`config.mk`:
```
export PLATFORM = asap7
export DESIGN_NAME = branch_predictor_ctrl
export DESIGN_NICKNAME = d
export VERILOG_FILES = /design/src/rtl/branch_predictor_ctrl_pkg.sv /design/src/rtl/bp_update_fifo.sv /design/src/rtl/branch_predictor_ctrl.sv
export SDC_FILE = /design/constraint.sdc
export NUM_CORES = 1
export LEC_CHECK = 0
export ABC_AREA = 1
export BUFFER_PORTS_ARGS = -buffer_cell BUFx2_ASAP7_75t_R
export CORE_ASPECT_RATIO = 0.6
export CORE_MARGIN = 1
export CORE_UTILIZATION = 25
export CORNER = WC
export CTS_BUF_LIST = BUFx16f_ASAP7_75t_R
export DETAILED_ROUTE_END_ITERATION = 8
export GPL_TIMING_DRIVEN = 0
export PLACE_DENSITY = 0.5
export SLEW_MARGIN = 20
export SYNTH_ARGS = -nofsm -noshare
export SYNTH_HDL_FRONTEND = slang
export SYNTH_SLANG_ARGS = --single-unit
```
`constraint.sdc`:
```
# times in ps, capacitances in fF
create_clock -name clk -period 390 [get_ports clk]
set_input_delay 19.5 -clock clk [delete_from_list [all_inputs] [get_ports clk]]
set_output_delay 19.5 -clock clk [all_outputs]
set_load 0.5 [all_outputs]
```
`src/rtl/branch_predictor_ctrl_pkg.sv`:
```
// Shared definitions for the global-history branch predictor (bp_defines):
// default geometry, sequencer state encoding and 2-bit counter encoding.
package branch_predictor_ctrl_pkg;

   localparam logic [1:0] CTR_SNT = 2'd0;
   localparam logic [1:0] CTR_WNT = 2'd1;
   localparam logic [1:0] CTR_WT  = 2'd2;
   localparam logic [1:0] CTR_ST  = 2'd3;

   localparam int unsigned BP_HIST_BITS = 8;
   localparam logic [1:0]  BP_CTR_INIT  = CTR_WT;

   typedef enum logic [1:0] {
      ST_INIT   = 2'd0,
      ST_IDLE   = 2'd1,
      ST_UPD_RD = 2'd2,
      ST_UPD_WR = 2'd3
   } bp_state_e;

   // Saturating step of a 2-bit counter; never wraps between 0 and 3.
   function automatic logic [1:0] ctr_update(input logic [1:0] ctr, input logic taken);
      logic [1:0] nxt;
      case (ctr)
         CTR_SNT: nxt = taken ? CTR_WNT : CTR_SNT;
         CTR_WNT: nxt = taken ? CTR_WT  : CTR_SNT;
         CTR_WT:  nxt = taken ? CTR_ST  : CTR_WNT;
         CTR_ST:  nxt = taken ? CTR_ST  : CTR_WT;
         default: nxt = CTR_WT;
      endcase
      return nxt;
   endfunction

endpackage

```
`src/rtl/bp_update_fifo.sv`:
```
// Two-entry FIFO of resolved branches {index, taken}; shared by predictor variants.
module bp_update_fifo #(
   parameter int unsigned WIDTH = 9
) (
   input  logic             clk,
   input  logic             rst_n,
   input  logic             push,
   input  logic [WIDTH-1:0] push_data,
   input  logic             pop,
   output logic [WIDTH-1:0] head_data,
   output logic             full,
   output logic             empty
);

   logic [WIDTH-1:0] mem_q [2];
   logic [WIDTH-1:0] mem_d [2];
   logic             wr_ptr_q, wr_ptr_d;
   logic             rd_ptr_q, rd_ptr_d;
   logic [1:0]       count_q, count_d;
   logic             push_ok_s;
   logic             pop_ok_s;

   assign full      = (count_q == 2'd2);
   assign empty     = (count_q == 2'd0);
   assign push_ok_s = push & ~full;
   assign pop_ok_s  = pop & ~empty;
   assign head_data = mem_q[rd_ptr_q];

   // Next-state for storage, pointers and occupancy.
   always_comb begin
      mem_d    = mem_q;
      wr_ptr_d = wr_ptr_q;
      rd_ptr_d = rd_ptr_q;
      count_d  = count_q;
      if (push_ok_s) begin
         mem_d[wr_ptr_q] = push_data;
         wr_ptr_d        = ~wr_ptr_q;
      end else begin
         wr_ptr_d = wr_ptr_q;
      end
      if (pop_ok_s) begin
         rd_ptr_d = ~rd_ptr_q;
      end else begin
         rd_ptr_d = rd_ptr_q;
      end
      case ({push_ok_s, pop_ok_s})
         2'b10:   count_d = count_q + 2'd1;
         2'b01:   count_d = count_q - 2'd1;
         default: count_d = count_q;
      endcase
   end

   // FIFO state registers.
   always_ff @(posedge clk or negedge rst_n) begin
      if (!rst_n) begin
         mem_q[0] <= '0;
         mem_q[1] <= '0;
         wr_ptr_q <= 1'b0;
         rd_ptr_q <= 1'b0;
         count_q  <= 2'd0;
      end else begin
         mem_q    <= mem_d;
         wr_ptr_q <= wr_ptr_d;
         rd_ptr_q <= rd_ptr_d;
         count_q  <= count_d;
      end
   end

endmodule

```
`src/rtl/branch_predictor_ctrl.sv`:
```
// PHT sequencer: post-reset init sweep, lookup/update port arbitration with
// read-modify-write counter updates, and global history register ownership.
module branch_predictor_ctrl
   import branch_predictor_ctrl_pkg::*;
#(
   parameter int unsigned HIST_BITS = BP_HIST_BITS,
   parameter logic [1:0]  CTR_INIT  = BP_CTR_INIT
) (
   input  logic                 clk,
   input  logic                 rst_n,
   input  logic                 lookup_valid,
   output logic                 lookup_ready,
   output logic                 pred_valid,
   output logic                 pred_taken,
   output logic [HIST_BITS-1:0] pred_index,
   input  logic                 resolve_valid,
   input  logic                 resolve_taken,
   input  logic [HIST_BITS-1:0] resolve_index,
   output logic                 resolve_ready,
   output logic                 tbl_en,
   output logic                 tbl_we,
   output logic [HIST_BITS-1:0] tbl_addr,
   output logic [1:0]           tbl_wdata,
   input  logic [1:0]           tbl_rdata,
   output logic [HIST_BITS-1:0] ghr,
   output logic                 init_done
);

   localparam logic [HIST_BITS-1:0] LAST_ADDR = {HIST_BITS{1'b1}};
   localparam logic [HIST_BITS-1:0] ADDR_ONE  = {{(HIST_BITS-1){1'b0}}, 1'b1};

   bp_state_e            state_q, state_d;
   logic [HIST_BITS-1:0] sweep_q, sweep_d;
   logic                 init_wr_q, init_wr_d;
   logic                 init_done_q, init_done_d;
   logic [HIST_BITS-1:0] ghr_q, ghr_d;
   logic                 pred_valid_q, pred_valid_d;
   logic [HIST_BITS-1:0] pred_index_q, pred_index_d;
   logic                 rd_issued_q, rd_issued_d;
   logic [1:0]           hold_q, hold_d;

   logic                 lookup_fire_s;
   logic                 fifo_push_s;
   logic                 fifo_pop_s;
   logic                 fifo_full_s;
   logic                 fifo_empty_s;
   logic [HIST_BITS:0]   fifo_head_s;
   logic [HIST_BITS-1:0] head_index_s;
   logic                 head_taken_s;
   logic [1:0]           ctr_src_s;
   logic                 upd_en_s;
   logic                 upd_we_s;
   logic [1:0]           upd_wdata_s;

   bp_update_fifo #(
      .WIDTH (HIST_BITS + 1)
   ) u_update_fifo (
      .clk       (clk),
      .rst_n     (rst_n),
      .push      (fifo_push_s),
      .push_data ({resolve_index, resolve_taken}),
      .pop       (fifo_pop_s),
      .head_data (fifo_head_s),
      .full      (fifo_full_s),
      .empty     (fifo_empty_s)
   );

   assign lookup_ready  = init_done_q & ~fifo_full_s;
   assign resolve_ready = init_done_q & ~fifo_full_s;
   assign lookup_fire_s = lookup_valid & lookup_ready;
   assign fifo_push_s   = resolve_valid & resolve_ready;
   assign head_index_s  = fifo_head_s[HIST_BITS:1];
   assign head_taken_s  = fifo_head_s[0];

   // Read data is live only the cycle after the update read; later it comes from the holding register.
   assign ctr_src_s     = rd_issued_q ? tbl_rdata : hold_q;

   assign init_done     = init_done_q;
   assign ghr           = ghr_q;
   assign pred_valid    = pred_valid_q;
   assign pred_index    = pred_index_q;
   assign pred_taken    = pred_valid_q & tbl_rdata[1];

   // Sequencer: init sweep, then update read/write that yields to accepted lookups.
   always_comb begin
      state_d     = state_q;
      sweep_d     = sweep_q;
      init_wr_d   = init_wr_q;
      init_done_d = init_done_q;
      rd_issued_d = 1'b0;
      fifo_pop_s  = 1'b0;
      upd_en_s    = 1'b0;
      upd_we_s    = 1'b0;
      upd_wdata_s = 2'b00;
      case (state_q)
         ST_INIT: begin
            if (init_wr_q) begin
               sweep_d = sweep_q + ADDR_ONE;
               if (sweep_q == LAST_ADDR) begin
                  state_d     = ST_IDLE;
                  init_wr_d   = 1'b0;
                  init_done_d = 1'b1;
               end else begin
                  init_wr_d = 1'b1;
               end
            end else begin
               init_wr_d = 1'b1;
            end
         end
         ST_IDLE: begin
            if (!fifo_empty_s || fifo_push_s) begin
               state_d = ST_UPD_RD;
            end else begin
               state_d = ST_IDLE;
            end
         end
         ST_UPD_RD: begin
            if (lookup_fire_s) begin
               state_d = ST_UPD_RD;
            end else begin
               upd_en_s    = 1'b1;
               rd_issued_d = 1'b1;
               state_d     = ST_UPD_WR;
            end
         end
         ST_UPD_WR: begin
            if (lookup_fire_s) begin
               state_d = ST_UPD_WR;
            end else begin
               upd_en_s    = 1'b1;
               upd_we_s    = 1'b1;
               upd_wdata_s = ctr_update(ctr_src_s, head_taken_s);
               fifo_pop_s  = 1'b1;
               // A full FIFO still holds one entry after this pop.
               if (fifo_full_s || fifo_push_s) begin
                  state_d = ST_UPD_RD;
               end else begin
                  state_d = ST_IDLE;
               end
            end
         end
         default: begin
            state_d   = ST_INIT;
            sweep_d   = '0;
            init_wr_d = 1'b0;
         end
      endcase
   end

   // PHT port mux: lookup has priority over sweep and update traffic.
   always_comb begin
      tbl_en    = 1'b0;
      tbl_we    = 1'b0;
      tbl_addr  = '0;
      tbl_wdata = 2'b00;
      if (lookup_fire_s) begin
         tbl_en   = 1'b1;
         tbl_addr = ghr_q;
      end else if (init_wr_q) begin
         tbl_en    = 1'b1;
         tbl_we    = 1'b1;
         tbl_addr  = sweep_q;
         tbl_wdata = CTR_INIT;
      end else begin
         tbl_en    = upd_en_s;
         tbl_we    = upd_we_s;
         tbl_addr  = head_index_s;
         tbl_wdata = upd_wdata_s;
      end
   end

   // History shift, prediction tracking and update read-data capture.
   always_comb begin
      ghr_d        = ghr_q;
      pred_valid_d = lookup_fire_s;
      pred_index_d = pred_index_q;
      hold_d       = hold_q;
      if (fifo_push_s) begin
         ghr_d = {ghr_q[HIST_BITS-2:0], resolve_taken};
      end else begin
         ghr_d = ghr_q;
      end
      if (lookup_fire_s) begin
         pred_index_d = ghr_q;
      end else begin
         pred_index_d = pred_index_q;
      end
      if (rd_issued_q) begin
         hold_d = tbl_rdata;
      end else begin
         hold_d = hold_q;
      end
   end

   // Controller state registers.
   always_ff @(posedge clk or negedge rst_n) begin
      if (!rst_n) begin
         state_q      <= ST_INIT;
         sweep_q      <= '0;
         init_wr_q    <= 1'b0;
         init_done_q  <= 1'b0;
         ghr_q        <= '0;
         pred_valid_q <= 1'b0;
         pred_index_q <= '0;
         rd_issued_q  <= 1'b0;
         hold_q       <= 2'b00;
      end else begin
         state_q      <= state_d;
         sweep_q      <= sweep_d;
         init_wr_q    <= init_wr_d;
         init_done_q  <= init_done_d;
         ghr_q        <= ghr_d;
         pred_valid_q <= pred_valid_d;
         pred_index_q <= pred_index_d;
         rd_issued_q  <= rd_issued_d;
         hold_q       <= hold_d;
      end
   end

endmodule

```
`asap7_excerpts/config.mk`:
```
# Some lines of asap7/config.mk
# A value set with ?= is a default, which the design's own settings replace.
export DONT_USE_CELLS          = *x1p*_ASAP7* *xp*_ASAP7*
export DONT_USE_CELLS          += SDF* ICG*
export PLACE_DENSITY ?= 0.60
export MIN_ROUTING_LAYER       ?= M2
export MIN_CLK_ROUTING_LAYER   ?= M4
export MAX_ROUTING_LAYER       ?= M7
```
`asap7_excerpts/tech.lef`:
```
# Some lines of asap7/lef/asap7_tech_1x_201209.lef
LAYER M1
  TYPE ROUTING ;
  DIRECTION VERTICAL ;
  PITCH 0.036 ;
  WIDTH 0.018 ;
END M1
LAYER M2
  TYPE ROUTING ;
  DIRECTION HORIZONTAL ;
  WIDTH 0.018 ;
  PITCH 0.045 0.036 ;
END M2
LAYER M3
  TYPE ROUTING ;
  DIRECTION VERTICAL ;
  PITCH 0.036 ;
  WIDTH 0.018 ;
END M3
LAYER M4
  TYPE ROUTING ;
  DIRECTION HORIZONTAL ;
  PITCH 0.048 ;
  WIDTH 0.024 ;
END M4
LAYER M5
  TYPE ROUTING ;
  DIRECTION VERTICAL ;
  PITCH 0.048 ;
  WIDTH 0.024 ;
END M5
LAYER M6
  TYPE ROUTING ;
  DIRECTION HORIZONTAL ;
  PITCH 0.064 ;
  WIDTH 0.032 ;
END M6
LAYER M7
  TYPE ROUTING ;
  DIRECTION VERTICAL ;
  PITCH 0.064 ;
  WIDTH 0.032 ;
  TYPE ROUTING ;
  DIRECTION VERTICAL ;
END M7
# Some lines of asap7/lef/asap7sc7p5t_28_R_1x_220121a.lef
SITE asap7sc7p5t
  CLASS CORE ;
  SIZE 0.054 BY 0.270 ;
END asap7sc7p5t
```
`asap7_excerpts/setRC.tcl`:
```
# Some lines of asap7/setRC.tcl
# Resistance in kohm and capacitance in fF, per um of wire. Final timing uses extracted values instead.
set_layer_rc -layer M2 -resistance 4.62311E-02 -capacitance 1.84542E-01
set_layer_rc -layer M3 -resistance 3.63251E-02 -capacitance 1.53955E-01
set_layer_rc -layer M4 -resistance 2.03083E-02 -capacitance 1.89434E-01
set_layer_rc -layer M5 -resistance 1.93005E-02 -capacitance 1.71593E-01
set_layer_rc -layer M6 -resistance 1.18619E-02 -capacitance 1.76146E-01
set_layer_rc -layer M7 -resistance 1.25311E-02 -capacitance 1.47030E-01
set_wire_rc -signal -resistance 3.23151E-02 -capacitance 1.73323E-01
set_wire_rc -clock -resistance 5.13971E-02 -capacitance 1.44549E-01
```
`asap7_excerpts/cells.lib`:
```
/* Excerpt of the cell library that the flow read, with its values unchanged. It holds, for a
   selection of cell families, the type with the most instances after synthesis of the first run. It
   also covers part of the worst setup path after synthesis of the first run. Some of that path's
   arcs have their delay table, with only the index points near the path's slews and loads. The
   other tables are samples, cut to their first index points. Units and nominal conditions, the same
   in each file, are given once. Other cells, attributes and tables are omitted. */
/* asap7/lib/NLDM/asap7sc7p5t_AO_RVT_SS_nldm_211120.lib.gz */
library (asap7sc7p5t_AO_RVT_SS_nldm_211120) {
  delay_model : table_lookup;
  capacitive_load_unit (1,ff);
  leakage_power_unit : "1pW";
  time_unit : "1ps";
  voltage_unit : "1V";
  input_threshold_pct_fall : 50;
  input_threshold_pct_rise : 50;
  nom_temperature : 100;
  nom_voltage : 0.63;
  output_threshold_pct_fall : 50;
  output_threshold_pct_rise : 50;
  slew_lower_threshold_pct_fall : 10;
  slew_lower_threshold_pct_rise : 10;
  slew_upper_threshold_pct_fall : 90;
  slew_upper_threshold_pct_rise : 90;
  operating_conditions (PVT_0P63V_100C) {
    process : 1;
    temperature : 100;
    voltage : 0.63;
  }
  lu_table_template (delay_template_7x7_x1) {
    variable_1 : input_net_transition;
    variable_2 : total_output_net_capacitance;
  }
  power_lut_template (power_template_7x7_x1) {
    variable_1 : input_transition_time;
    variable_2 : total_output_net_capacitance;
  }
  cell (AO21x1_ASAP7_75t_R) {
    area : 0.08748;
    leakage_power () {
      value : 1595.57;
    }
    pin (Y) {
      direction : output;
      function : "(A1 * A2) + (B)";
      internal_power () {
        related_pin : "B";
        when : "(!A1 * !A2)";
        rise_power (power_template_7x7_x1) {
          index_1 ("5, 10, 20");
          index_2 ("0.72, 1.44");
          values ( \
            "0.0825674, 0.085276", \
            "0.0801757, 0.0829891", \
            "0.0757783, 0.0782676" \
          );
        }
      }
    }
    pin (A1) {
      direction : input;
      capacitance : 0.514506;
    }
    pin (A2) {
      direction : input;
      capacitance : 0.528252;
    }
    pin (B) {
      direction : input;
      capacitance : 0.529141;
    }
  }
  cell (AOI21x1_ASAP7_75t_R) {
    area : 0.11664;
    pin (Y) {
      direction : output;
      function : "(!A1 * !B) + (!A2 * !B)";
      timing () {
        related_pin : "A1";
        timing_sense : negative_unate;
        timing_type : combinational;
        cell_rise (delay_template_7x7_x1) {
          index_1 ("10, 20, 40, 80");
          index_2 ("0.36, 0.72");
          values ( \
            "13.2334, 15.7095", \
            "15.4834, 18.0804", \
            "18.338, 21.5428", \
            "22.2582, 26.2221" \
          );
        }
      }
    }
    pin (A1) {
      direction : input;
      capacitance : 1.02945;
    }
    pin (A2) {
      direction : input;
      capacitance : 0.885352;
    }
    pin (B) {
      direction : input;
      capacitance : 1.06635;
    }
  }
}
/* asap7/lib/NLDM/asap7sc7p5t_INVBUF_RVT_SS_nldm_220122.lib.gz */
library (asap7sc7p5t_INVBUF_RVT_SS_nldm_211120) {
  lu_table_template (delay_template_7x7_x1) {
    variable_1 : input_net_transition;
    variable_2 : total_output_net_capacitance;
  }
  cell (BUFx6f_ASAP7_75t_R) {
    area : 0.1458;
    pin (Y) {
      direction : output;
      function : "A";
      timing () {
        related_pin : "A";
        timing_sense : positive_unate;
        timing_type : combinational;
        cell_rise (delay_template_7x7_x1) {
          index_1 ("10, 20, 40");
          index_2 ("2.88, 5.76, 11.52");
          values ( \
            "22.4354, 26.2877, 32.9521", \
            "26.0903, 29.8465, 36.5101", \
            "32.6793, 36.4116, 43.1712" \
          );
        }
      }
    }
    pin (A) {
      direction : input;
      capacitance : 1.11924;
    }
  }
}
/* asap7/lib/NLDM/asap7sc7p5t_SEQ_RVT_SS_nldm_220123.lib */
library (asap7sc7p5t_SEQ_RVT_SS_nldm_220123) {
  lu_table_template (delay_template_7x7) {
    variable_1 : input_net_transition;
    variable_2 : total_output_net_capacitance;
  }
  power_lut_template (passive_power_template_7x1) {
    variable_1 : input_transition_time;
  }
  cell (DFFASRHQNx1_ASAP7_75t_R) {
    area : 0.37908;
    leakage_power () {
      value : 4004.39;
    }
    pin (QN) {
      direction : output;
      function : "IQN";
      timing () {
        related_pin : "CLK";
        timing_sense : non_unate;
        timing_type : rising_edge;
        cell_fall (delay_template_7x7) {
          index_1 ("5, 10");
          index_2 ("2.88, 5.76");
          values ( \
            "103.894, 124.444", \
            "105.75, 126.286" \
          );
        }
      }
    }
    pin (CLK) {
      direction : input;
      capacitance : 0.433982;
      internal_power () {
        when : "(!D * !RESETN * !SETN * !QN)";
        rise_power (passive_power_template_7x1) {
          index_1 ("5, 10, 20");
          values ( \
            "0.212268, 0.210696, 0.208206" \
          );
        }
      }
    }
    pin (D) {
      direction : input;
      capacitance : 0.527811;
    }
    pin (RESETN) {
      direction : input;
      capacitance : 0.704025;
    }
    pin (SETN) {
      direction : input;
      capacitance : 1.02641;
    }
    ff (IQN,IQNN) {
      clear : "!SETN";
      clocked_on : "CLK";
      next_state : "!D";
      preset : "!RESETN";
    }
  }
}
/* asap7/lib/NLDM/asap7sc7p5t_SIMPLE_RVT_SS_nldm_211120.lib.gz */
library (asap7sc7p5t_SIMPLE_RVT_SS_nldm_211120) {
  lu_table_template (delay_template_7x7_x1) {
    variable_1 : input_net_transition;
    variable_2 : total_output_net_capacitance;
  }
  cell (AND3x1_ASAP7_75t_R) {
    area : 0.08748;
    pin (Y) {
      direction : output;
      function : "(A * B * C)";
      timing () {
        related_pin : "A";
        timing_sense : positive_unate;
        timing_type : combinational;
        cell_rise (delay_template_7x7_x1) {
          index_1 ("40, 80, 160");
          index_2 ("0.72, 1.44");
          values ( \
            "42.2451, 48.0964", \
            "51.2541, 57.2655", \
            "64.2065, 70.3738" \
          );
        }
      }
    }
    pin (A) {
      direction : input;
      capacitance : 0.548668;
    }
    pin (B) {
      direction : input;
      capacitance : 0.511133;
    }
    pin (C) {
      direction : input;
      capacitance : 0.510343;
    }
  }
  cell (NAND2x2_ASAP7_75t_R) {
    area : 0.1458;
    pin (Y) {
      direction : output;
      function : "(!A) + (!B)";
      timing () {
        related_pin : "B";
        timing_sense : negative_unate;
        timing_type : combinational;
        cell_rise (delay_template_7x7_x1) {
          index_1 ("40, 80");
          index_2 ("5.76, 11.52");
          values ( \
            "39.4848, 58.0699", \
            "52.8463, 73.075" \
          );
        }
      }
    }
    pin (A) {
      direction : input;
      capacitance : 1.79122;
    }
    pin (B) {
      direction : input;
      capacitance : 1.91095;
    }
  }
  cell (NOR2x1_ASAP7_75t_R) {
    area : 0.08748;
    leakage_power () {
      value : 1352.53;
    }
    pin (Y) {
      direction : output;
      function : "(!A * !B)";
      timing () {
        related_pin : "B";
        timing_sense : negative_unate;
        timing_type : combinational;
        cell_fall (delay_template_7x7_x1) {
          index_1 ("5, 10, 20");
          index_2 ("0.72, 1.44, 2.88");
          values ( \
            "10.1934, 13.9223, 20.9734", \
            "11.8605, 15.5936, 22.746", \
            "15.4593, 19.281, 26.4083" \
          );
        }
      }
    }
    pin (A) {
      direction : input;
      capacitance : 0.940205;
    }
    pin (B) {
      direction : input;
      capacitance : 0.955654;
    }
  }
}
```
After elaboration in Yosys (flattened, before gate mapping). Cells that the tools add are included.

Register bits after elaboration: 54. Logic and storage cells: 91.

Bitwise logic cells: 12. Add/sub/neg operators: 3. Muxes and demuxes: 35. Reduce and logical (&&, ||, !) cells: 12. Order comparisons: 3. Equal/unequal tests: 12.

Operators with widths (number): $mux W9 (4); $mux W2 (11); $bwmux W18 (1); $mux W8 (2); $pmux W2 S4 (2); $mux W1 (13); $eq A2 B2 Y1 const B (6); $demux W9 S1 (1); $add A8 B1 Y8 const B (1); $eq A8 B8 Y1 const B (1); $and A1 B1 Y1 (6); $eq A2 B1 Y1 const B (3); $logic_not A2 Y1 (3); $ge A2 B2 Y1 const B (2); $ne A2 B2 Y1 const B (2); $not A1 Y1 (4); $not A1 Y2 (2); $pmux W2 S2 (1); $reduce_and A2 Y1 (2); $reduce_and A3 Y1 (1); $add A2 B1 Y2 const B (1); $logic_or A1 B1 Y1 (2); $lt A2 B1 Y1 const B (1); $reduce_bool A2 Y1 (1); 4 further kinds (4).

Depth between registers and ports, before layout. Gate-level depths: netlist of the first run.

Word-level depth: 9. Gate-level depth with buffers: 8. Depth with buffers taken out: 7.

Hierarchy. A second synthesis of the first run with hierarchy kept.

Cell total of the unflattened synthesis: 316. Area, all modules: 43.405 µm².

By module, submodules not included: branch_predictor_ctrl (area an instance 25.340 µm², seq. area each 12.131 µm², cells an instance 184, instances 1); bp_update_fifo (area an instance 18.065 µm², seq. area each 8.340 µm², cells an instance 132, instances 1).

Worst setup path before layout of the first run. No wires, ideal clock.

Path type: reg-to-reg. From: register u_update_fifo.count_q[1]. To: register state_q[0]. Path slack: -19.3 ps. Stages on the path, launching flop included: 8. Arrival time: 372.4 ps. Clock period less this slack: 409.3 ps. Cells stage by stage: DFFASRHQNx1 -> INVx2 -> AOI21x1 -> NAND2x2 -> AND3x1 -> BUFx6f -> NOR2x1 -> AOI21x1.

Cells in the longest elaborated chain, start to end: 8. Elaborated cells on any way between the ends: 14.

RTL lines: from (decl) (RTL line bp_update_fifo.sv:19) `logic [1:0] count_q, count_d;`; from (signal assigned) (RTL line bp_update_fifo.sv:65) `count_q <= count_d;`; $eq A2 B2 Y1 (*) (RTL line bp_update_fifo.sv:23) `assign full = (count_q == 2'd2);`; $not A1 Y1 (*) (RTL line branch_predictor_ctrl.sv:68) `assign lookup_ready = init_done_q & ~fifo_full_s;`; $and A1 B1 Y1 (*) (RTL line branch_predictor_ctrl.sv:68); via lookup_ready (RTL line branch_predictor_ctrl.sv:12) `output logic lookup_ready,`; $and A1 B1 Y1 (RTL line branch_predictor_ctrl.sv:71) `assign fifo_push_s = resolve_valid & resolve_ready;`; $logic_or A1 B1 Y1 (RTL line branch_predictor_ctrl.sv:135) `if (fifo_full_s || fifo_push_s) begin`; $mux W2 (RTL line branch_predictor_ctrl.sv:135); $mux W2 (RTL line branch_predictor_ctrl.sv:127) `if (lookup_fire_s) begin`; $pmux W2 S4 (*) (RTL line branch_predictor_ctrl.sv:95) `case (state_q)`; to (signal assigned) (RTL line branch_predictor_ctrl.sv:208) `state_q <= state_d;`; to (decl) (RTL line branch_predictor_ctrl.sv:32) `bp_state_e state_q, state_d;`.

The timed path passes the listed nets; every way through them passes the cells marked *. A chain may end at the register's enable or synchronous reset.

Final worst setup path of the first run.
From: register u_update_fifo.count_q[1]. To: output tbl_addr[6].

Cells in the longest elaborated chain, start to end: 5.

RTL lines: $eq A2 B2 Y1 (RTL line bp_update_fifo.sv:23); $not A1 Y1 (RTL line branch_predictor_ctrl.sv:68); $and A1 B1 Y1 (RTL line branch_predictor_ctrl.sv:68); $and A1 B1 Y1 (RTL line branch_predictor_ctrl.sv:70) `assign lookup_fire_s = lookup_valid & lookup_ready;`; via lookup_fire_s (RTL line branch_predictor_ctrl.sv:42) `logic lookup_fire_s;`; $mux W8 (RTL line branch_predictor_ctrl.sv:156) `if (lookup_fire_s) begin`; to (decl) (RTL line branch_predictor_ctrl.sv:22) `output logic [HIST_BITS-1:0] tbl_addr,`.

The timed path passes the listed nets, and every way through them passes these cells.

The excerpt's cells in the synthesized netlist of the first run.
Instances and area: DFFASRHQNx1 (number 54, area of all instances 20.470 µm²); AO21x1 (number 46, area of all instances 4.024 µm²); NOR2x1 (number 41, area of all instances 3.587 µm²); AOI21x1 (number 9, area of all instances 1.050 µm²); AND3x1 (number 9, area of all instances 0.787 µm²); BUFx6f (number 5, area of all instances 0.729 µm²); NAND2x2 (number 4, area of all instances 0.583 µm²); types not in the excerpt (21) (number 110, area of all instances 9.900 µm²); all cells (number 278, area of all instances 41.130 µm²).

Worst setup path after synthesis of the first run, arc by arc. No wires, ideal clock.

Path type: reg-to-reg. Clock arrival at the launching flip-flop: 0.0 ps.

Arcs: DFFASRHQNx1 (pins CLK -> QN, transitions rise -> fall, slew at the input 0.0 ps, fanout 6, output load 4.75 fF, cell delay 115.4 ps, arrival at the output 115.4 ps); INVx2 (pins A -> Y, transitions fall -> rise, slew at the input 77.6 ps, fanout 2, output load 2.05 fF, cell delay 28.9 ps, arrival at the output 144.3 ps); AOI21x1 (pins A2 -> Y, transitions rise -> fall, slew at the input 35.2 ps, fanout 7, output load 6.80 fF, cell delay 45.6 ps, arrival at the output 189.9 ps); NAND2x2 (pins B -> Y, transitions fall -> rise, slew at the input 71.2 ps, fanout 10, output load 11.05 fF, cell delay 68.2 ps, arrival at the output 258.1 ps); AND3x1 (pins A -> Y, transitions rise -> rise, slew at the input 92.9 ps, fanout 1, output load 1.12 fF, cell delay 56.7 ps, arrival at the output 314.8 ps); BUFx6f (pins A -> Y, transitions rise -> rise, slew at the input 27.7 ps, fanout 2, output load 1.48 fF, cell delay 26.8 ps, arrival at the output 341.6 ps); NOR2x1 (pins B -> Y, transitions rise -> fall, slew at the input 10.5 ps, fanout 1, output load 1.03 fF, cell delay 13.7 ps, arrival at the output 355.2 ps); AOI21x1 (pins A1 -> Y, transitions fall -> rise, slew at the input 23.2 ps, fanout 1, output load 0.53 fF, cell delay 17.2 ps, arrival at the output 372.4 ps).

Arrival time: 372.4 ps. Data required time: 353.1 ps. Path slack: -19.3 ps.

==> results of run 1 <==
==> layer usage <==
metal / GRT usage, % / vias to the layer above / routed length (microns)
M7: 0 / - / 0
M6: 0 / 0 / 0
M5: 1.10 / 0 / 23
M4: 1.96 / 31 / 79
M3: 8.80 / 128 / 375
M2: 14.3 / 1632 / 471
M1: - / 1112 / -
==> cell type report <==
type	count	area, sq um
buffer	11	1.41
clock buffer	5	1.60
clock inverter	3	0.160
fill	822	106
inverter	37	1.75
multi-input combinational	174	17.9
sequential	54	20.5
tap	72	2.10
tie	54	2.36
timing repair buffer	81	6.90
==> report_power, final <==
part | switching (mW) | internal, mW | total (mW)
Combinational | 0.00780 | 0.00434 | 0.0127
Sequential | 0.0000579 | 0.0892 | 0.0894
Clock | 0.0475 | 0.0708 | 0.118
Total | 0.0553 | 0.164 | 0.220
==> registers in the layout, summed over array words and instances (netlist names) <==
signal / cells
u_update_fifo.count_q: 2
u_update_fifo.wr_ptr_q: 1
init_wr_q: 1
init_done: 1
u_update_fifo.rd_ptr_q: 1
ghr: 8
sweep_q: 8
hold_q: 2
u_update_fifo.mem_q: 18
pred_valid: 1
pred_index: 8
rd_issued_q: 1
state_q: 2
==> timing repair <==
| item | CTS | global route |
|---|---|---|
| setup endpoints to repair | 55 | 42 |
| gates resized for setup | 18 | 11 |
| setup buffers | 16 | 6 |
| endpoints found under the hold margin | 26 | 0 |
| pin swaps | 8 | 5 |
| hold buffers | 10 | 0 |
==> logic make-up after synthesis <==
logic type	Yosys count	share of synthesized area (%)
other	1	0.106
AOI/OAI and AO/OA	83	20.2
DFF	54	49.8
xor gates and xnor gates	9	3.51
buffers and inverters	49	7.27
and+or+nand+nor	81	18.8
adders and majority gates	1	0.319
==> worst max-delay path by stage <==
| stage | cells after the start | slack (ps) | to | startpoint |
|---|---|---|---|---|
| floorplan | 7 | -18 | state_q[0]$_DFFE_PN0P_ | u_update_fifo.count_q[1]$_DFFE_PN0P_ |
| global placement | 8 | -90 | tbl_addr[6] | u_update_fifo.count_q[1]$_DFFE_PN0P_ |
| detailed placement | 8 | -90 | tbl_addr[6] | u_update_fifo.count_q[1]$_DFFE_PN0P_ |
| CTS | 8 | -34 | tbl_addr[6] | u_update_fifo.count_q[1]$_DFFE_PN0P_ |
| global route | 8 | -36 | tbl_addr[6] | u_update_fifo.count_q[1]$_DFFE_PN0P_ |
| finish | 8 | -20 | tbl_addr[6] | u_update_fifo.count_q[1]$_DFFE_PN0P_ |
==> per-stage QoR <==
| step | total power, mW | instances | TNS [ps] | hold slack [ps] | instance area [sq um] |
|---|---|---|---|---|---|
| 6_report | 0.220 | 491 | -158 | 1.78 | 54.6 |
| 5_1_grt | 0.226 | 491 | -627 | 1.19 | 54.6 |
| 4_1_cts | 0.222 | 486 | -441 | 1.73 | 54.0 |
| 3_5_place_dp | 0.102 | 452 | -2158 | 23.2 | 49.8 |
| 3_3_place_gp | 0.101 | 450 | -2048 | 58.5 | 49.1 |
| 2_1_floorplan | 0.0953 | 331 | -31.4 | -8.75 | 43.6 |
==> cell usage after synthesis (all sizes together) <==
library cell / n / area [sq um]
NOR3: 1 / 0.160
OAI22: 4 / 0.583
XNOR2: 1 / 0.160
OAI21: 14 / 1.63
AOI21: 9 / 1.05
MAJ: 1 / 0.131
NOR2: 42 / 3.73
AO21: 47 / 4.13
DFFASRHQN: 54 / 20.5
NAND3: 4 / 0.642
OA21: 9 / 0.919
XOR2: 8 / 1.28
OR2: 3 / 0.262
TIEHI: 1 / 0.0437
BUF: 12 / 1.30
AND3: 9 / 0.787
INV: 37 / 1.69
OR3: 1 / 0.0875
AND2: 10 / 0.875
NAND2: 11 / 1.20
==> critical path: stages, from the launching register on <==
cell and delay (ps):
DFFASRHQNx1 98, INVx2 21, AOI21x1 26, NAND2x2 46
INVx5 29, NAND2x2 27, OA21x2 39, OAI21x1 17
BUFx3 28
==> impl_results.md, run 1 <==
- Status: finished, violations left
- Failing checks: setup timing
- Setup crit start kind: flip-flop
- Post-layout worst setup margin: -20.1 ps
- Period utilisation layout: 105%
- Post-route ant nets: 0
- Vias: 2903
- Total GRT Usage: 5.32%
- Num CTS Buffers: 5
- CTS Buffer Depth: 2
- Total grt overflow: 0
- IO buf count: 47
- Max cap viols: 0
- Total core area: 161 sq um
- Place WS: -90.2 ps
- First-pass GRT wire length: 1440 microns
- Register-to-Register Path Depth: 8
- Chip height: 11.9 microns
- Hold depth: 2
- VDD IR max: 0.00236 V
- Netlist cell types: 28
- # IOs: 48
- Crit. End Element: output port
- Min-Delay Path Class: primary input to flip-flop
- Sequential cell area fraction in the yosys report: 49.8%
- Vias/cell: 5.91
- Wire per inst: 1.93 microns
- DRC errors left: 0
- Most frequent cells in the layout: 66 x BUFx2, 54 x DFFASRHQNx1, 54 x TIEHIx1
- Arrival @ worst endpoint: 391 ps
- Yosys reg bits: 54
- Clock skew: 3.55 ps
- Initial core utilization: 25.6%
- Detail Placement HPWL: 714 microns
- PD cells: 4040 nW/um^2
- Largest net degree at the start of global routing: 24
- Layout Area Growth over Synthesis: 32.8%
- Die W: 18.6 microns
- Setup slack, reg-to-reg: -9 ps
- Clk sink count: 54
- Critical R2R Launch: u_update_fifo.count_q[1]$_DFFE_PN0P_
- Clock-pin slew on the worst setup and hold paths: 18 ps
- H-tree Lvls: 2
- CP Data Required Time: 371 ps
- Most common cell after layout, fill and taps aside: BUFx2
- Synthesized area: 41.1 sq um
- Die area: 222 sq um
- Final hold vios: 0
- CTS tree: built
- # setup viols final: 15
- Final Net Count: 433
- Vias in the first global route: 2641
- Skew-Pair Late Insertion Delay: 57 ps
- Max-slew violation count: 0
- Fin util: 34.0%
- Hold endpoint: u_update_fifo.mem_q[0]$_DFFE_PN0P_
- Root Driver: BUFx16f
- Static Leak: 722 nW
- Fmax: 2440 MHz
- Placer Congestion: 0.527
- Drt total wl: 950 microns
- Avg Synthesized Cell Area: 0.148 sq um
- DRT iter0 DRCs: 23
- Slew of the pin with the lowest slew margin: 78.6 ps
- Tmin final: 410 ps
- WS Path Type: flip-flop to output port
- Cells after Synth: 278
- Hold path start: resolve_taken
- RR Endpoint: state_q[0]$_DFFE_PN0P_
- Antenna Cells: 0
- Share of layout cells above drive strength 1: 34.6%
- Rows: 36
- Rel. slew slack: 75.4%
- Pre-Repair DR Iteration Count: 2
- Number of synthesis warnings: 1
- Critical path fanouts, max: 5
- RSZ-0062 raised after global routing: yes
(Power assumes the default switching activity.)
==> inputs of run 2 (changes only) <==
BUFFER_PORTS_ARGS = not set   (was -buffer_cell BUFx2_ASAP7_75t_R)
DONT_BUFFER_PORTS = 1   (was not set)
PLACE_DENSITY = 0.46   (was 0.5)
clock period = 484 ps   (was 390 ps; I/O delays follow)
==> run 2 against run 1 <==
Effect of this change: the run now ends clean; wire length down 1.6%; via count down 6.0%; sequential share of layout area up 3.7 points; largest cell class unchanged; critical path depth down 1; final cell count down 10%; core utilization down 3.0 points.
==> impl_results.md, run 2 (synthesis gave the netlist of run 1 again) <==
- Share of layout cells above drive strength 1: 24.2%
- Clock skew: 4.25 ps
- Most frequent cells in the layout: 54 x DFFASRHQNx1, 54 x TIEHIx1, 46 x AO21x1
- Crit. End Element: output port
- Die area: 222 sq um
- Initial core utilization: 25.6%
- Vias/cell: 6.20
- DRC errors left: 0
- PD cells: 3600 nW/um^2
- CTS tree: built
- Tot Pwr: 0.179 mW
- Fmax: 2190 MHz
- Tmin final: 457 ps
- Total GRT Usage: 5.33%
- Wire per inst: 2.13 microns
- Clk sink count: 54
- Slew of the pin with the lowest slew margin: 130 ps
- RR Endpoint: u_update_fifo.mem_q[3]$_DFFE_PN0P_
- Layout Cells excl Fill: 440
- Layout Area Growth over Synthesis: 21.0%
- Total core area: 161 sq um
- Antenna Cells: 0
- Clock-pin slew on the worst setup and hold paths: 18 ps
- First-pass GRT wire length: 1420 microns
- Vias in the first global route: 2596
- Max-slew violation count: 0
- Period utilisation layout: 94.4%
- Final hold vios: 0
- Rows: 36
- DRT iter0 DRCs: 48
- Max FFs per register: 18
- Die W: 18.6 microns
- H-tree Lvls: 2
- Register-to-Register Path Depth: 7
- Root Driver: BUFx16f
- CTS Buffer Depth: 2
- Status: completed
- IO buf count: 0
- # IOs: 48
- Placer Congestion: 0.527
- Rel. slew slack: 59.3%
- Setup TNS: 0 ps
- Vias: 2730
- Final Net Count: 382
- DP Cell Count: 403
- Critical R2R Launch: u_update_fifo.count_q[0]$_DFFE_PN0P_
- Num CTS Buffers: 5
- Critical Path Start: u_update_fifo.count_q[0]$_DFFE_PN0P_
- Chip height: 11.9 microns
- Setup crit start kind: flip-flop
- WS Path Type: flip-flop to output port
- Largest net degree at the start of global routing: 55
- Min-Delay Path Class: primary input to async pin
- Static Leak: 576 nW
- # setup viols final: 0
- CP Data Required Time: 460 ps
- Skew-Pair Late Insertion Delay: 58 ps
- Drt total wl: 935 microns
- Max cap viols: 0
- Top reg by flops: u_update_fifo.mem_q
- VDD IR max: 0.00162 V
- Setup slack, reg-to-reg: 46 ps
- Arrival @ worst endpoint: 432 ps
- Pre-Repair DR Iteration Count: 4
- Post-route ant nets: 0
- RSZ-0062 raised after global routing: no
- Critical path fanouts, max: 7
- Total grt overflow: 0
- Detail Placement HPWL: 703 microns
[run 2: cell count changes in the layout (fill, tap and decap cells not counted), sizes merged]
cell / delta
BUF: -51
[run 2: area by class of cell]
class,instances,area (sq um)
repair buffers,29,2.36
well taps,72,2.10
inverters,37,1.69
tie cells,54,2.36
clock inverters,3,0.248
plain buffers,12,1.30
flip-flops and latches,54,20.5
fillers,765,111
clock buffers,5,1.60
multi-input cells,174,17.6
[run 2: through the flow]
step / hold WS (ps) / area, sq um / util, % / worst slack, ps
2_1_floorplan: -4.05 / 43.4 / - / 74.7
3_5_place_dp: -2.27 / 45.5 / 28.4 / 15.4
6_report: 0.720 / 49.8 / 31.0 / 27.3
3_3_place_gp: -1.83 / 45.5 / 28.4 / 16.7
4_1_cts: 0.953 / 49.8 / 31.0 / 16.5
5_1_grt: 3.07 / 49.8 / 31.0 / 2.68
[run 2: worst max-delay path by stage]
stage / to / slack (ps) / cells after the start
floorplan: state_q[0]$_DFFE_PN0P_ / 75 / 7
global placement: tbl_addr[6] / 17 / 7
detailed placement: tbl_addr[6] / 15 / 7
CTS: tbl_addr[3] / 17 / 7
global route: tbl_addr[5] / 3 / 7
finish: tbl_addr[3] / 27 / 7
[run 2: repair_timing]
action	CTS	global route
setup buffers	4	0
hold buffers	25	0
setup endpoints to repair	9	0
endpoints found under the hold margin	78	0
[run 2: worst max-delay path: stages (launching register included)]
cell,delay (ps)
DFFASRHQNx1,88
BUFx4f,42
AOI21x1,66
NAND2x2,41
BUFx2,50
NAND2x2,26
OA21x2,44
OAI21x1,17
[run 2: power breakdown]
part	total [mW]	switching, mW	internal, mW
clock network	0.0989	0.0406	0.0582
registers	0.0721	0.0000461	0.0719
logic	0.00821	0.00576	0.00205
total	0.179	0.0464	0.132
[run 2: per-layer routing]
layer  vias up  wire length, microns  track usage [%]
M7           -                     0                0
M6           0                     0                0
M5           0                    30             1.41
M4          30                    73             1.92
M3         128                   393             9.35
M2        1562                   437             13.5
M1        1010                     -                -
==> inputs of run 3 (changes only) <==
PLACE_DENSITY = not set   (was 0.46)
PLACE_DENSITY_LB_ADDON = 0.2   (was not set)
clock period = 500 ps   (was 484 ps; I/O delays follow)
==> run 3 against run 2 <==
Effect of this change: sequential share of layout area is 0.21 points higher; sequential cell count stayed put; critical endpoint is now tbl_addr[5]; largest power group unchanged; global-route usage hardly changed; critical path depth stayed put; final cell count is 0.68% lower; sequential power is 3.2% lower.
==> impl_results.md, run 3 (synthesis gave the netlist of run 1 again) <==
- CP Data Required Time: 475 ps
- VDD IR max: 0.00188 V
- Max FFs per register: 18
- Total grt overflow: 0
- RSZ-0062 raised after global routing: no
- First-pass GRT wire length: 1420 microns
- Post-layout worst setup margin: 28.9 ps
- Wire per inst: 2.16 microns
- Post-route ant nets: 0
- Fmax: 2120 MHz
- Pre-Repair DR Iteration Count: 4
- Detail Placement HPWL: 703 microns
- Share of layout cells above drive strength 1: 23.3%
- Rows: 36
- Total core area: 161 sq um
- Place WS: 26.2 ps
- Largest net degree at the start of global routing: 55
- # setup viols final: 0
- Setup TNS: 0 ps
- Drt total wl: 943 microns
- Crit. End Element: output port
- Die W: 18.6 microns
- WS Path Type: flip-flop to output port
- IO buf count: 0
- PD cells: 3460 nW/um^2
- Crit path top cell by count: NAND2x2
- Most frequent cells in the layout: 54 x DFFASRHQNx1, 54 x TIEHIx1, 46 x AO21x1
- Wire length on M2: 452 microns
- Total GRT Usage: 5.33%
- Clock-pin slew on the worst setup and hold paths: 18 ps
- Min-Delay Path Class: primary input to flip-flop
- WL M3: 384 microns
- CTS Buffer Depth: 2
- H-tree Lvls: 2
- Flop pwr share: 40.7%
- # IOs: 48
- Clock share of power: 54.9%
- Static Leak: 575 nW
- Critical path fanouts, max: 7
- Final hold vios: 0
- Rel. slew slack: 57.7%
- Max-slew violation count: 0
- Psw: 0.0438 mW
- Num CTS Buffers: 5
- Skew-Pair Late Insertion Delay: 58 ps
- Critical Path, Cell by Cell: INVx2, AOI21x1, NAND2x2, BUFx3, NAND2x2, OA21x2, OAI21x1
- Cell-internal power: 0.127 mW
- Vias in the first global route: 2499
- DRC errors left: 0
- Vias: 2768
- Clk sink count: 54
- Placer Congestion: 0.537
- Layout Area Growth over Synthesis: 20.4%
- Initial core utilization: 25.6%
- Crit-path slowest cell: DFFASRHQNx1
- Vias/cell: 6.33
- DRT iter0 DRCs: 85
- Antenna Cells: 0
- Slew of the pin with the lowest slew margin: 135 ps
- Status: completed
- CTS tree: built
- Max cap viols: 0
- Final Net Count: 379
- Top reg by flops: u_update_fifo.mem_q
- Root Driver: BUFx16f
- Chip height: 11.9 microns
- Worst path max stage delay: 108 ps
- Arrival @ worst endpoint: 446 ps
- Die area: 222 sq um
- Tmin final: 471 ps
- Sw frac: 25.5%
- Clock skew: 3.75 ps
- Combinational power share: 4.4%
- Wire length on M4: 72 microns
- Period utilisation layout: 94.2%
- Setup crit start kind: flip-flop
## run 3: area by class of cell
| type | count | area, sq um |
|---|---|---|
| Inverter | 37 | 1.69 |
| Tap cell | 72 | 2.10 |
| Tie cell | 54 | 2.36 |
| Clock buffer | 5 | 1.60 |
| Fill cell | 785 | 111 |
| Timing Repair Buffer | 26 | 2.16 |
| Sequential cell | 54 | 20.5 |
| Buffer | 12 | 1.30 |
| Clock inverter | 3 | 0.204 |
| Multi-Input combinational cell | 174 | 17.6 |
## run 3: final timing paths
kind / start / end / slack, ps / depth (start not counted)
worst max-delay path: u_update_fifo.count_q[1]$_DFFE_PN0P_ / tbl_addr[5] / 29 / 7
worst min-delay path: resolve_index[2] / u_update_fifo.mem_q[12]$_DFFE_PN0P_ / 0.7 / 2
worst max register to register: u_update_fifo.count_q[1]$_DFFE_PN0P_ / u_update_fifo.mem_q[8]$_DFFE_PN0P_ / 52 / 7
worst min register to register: pred_index[5]$_DFFE_PN0P_ / pred_index[5]$_DFFE_PN0P_ / 84 / 1
max in group asynchronous: rst_n / u_update_fifo.rd_ptr_q$_DFFE_PN0P_ / 453 / 2
min in group asynchronous: rst_n / pred_index[2]$_DFFE_PN0P_ / 3 / 2
## run 3: stage by stage
step                cell area, sq um  std cells  hold slack [ps]  utilization [%]  total power, mW
floorplan                       43.4        331            -3.25                -           0.0745
global placement                45.5        403            -1.15             28.4           0.0745
detailed placement              45.5        403           -0.747             28.4           0.0745
CTS                             49.1        432           0.0366             30.6            0.173
global route                    49.5        437            0.103             30.8            0.177
finish                          49.5        437            0.693             30.8            0.171
## run 3: power by group through the flow
stage	Clock (mW)	Combinational [mW]	Sequential, mW
after floorplan	0	0.00331	0.0712
after global placement	0	0.00337	0.0711
after detailed placement	0	0.00338	0.0711
after CTS	0.0955	0.00754	0.0698
after global routing	0.0990	0.00817	0.0697
final	0.0941	0.00753	0.0698
## run 3: per-layer routing
| layer | vias to the layer above | global-route usage [%] | part of all wire [%] |
|---|---|---|---|
| M7 | - | 0 | 0 |
| M6 | 0 | 0 | 0 |
| M5 | 0 | 1.37 | 3.5 |
| M4 | 32 | 2.10 | 7.6 |
| M3 | 136 | 9.07 | 41 |
| M2 | 1596 | 13.7 | 48 |
| M1 | 1004 | - | - |
## run 3: critical path: cells and delay by family, from the launching register on
kind,cells,cell delay (ps)
AO/OA/AOI/OAI,3,133
buffers and inverters,2,72
AND/OR/NAND/NOR,2,72
flip-flops,1,108
## run 3: repair_timing
| action | 4_1_cts | 5_1_grt |
|---|---|---|
| setup buffers | 3 | 5 |
| endpoints found under the setup margin | 7 | 7 |
| hold buffers | 18 | 0 |
| pin swaps | 1 | 2 |
| hold endpoints to repair | 78 | 0 |
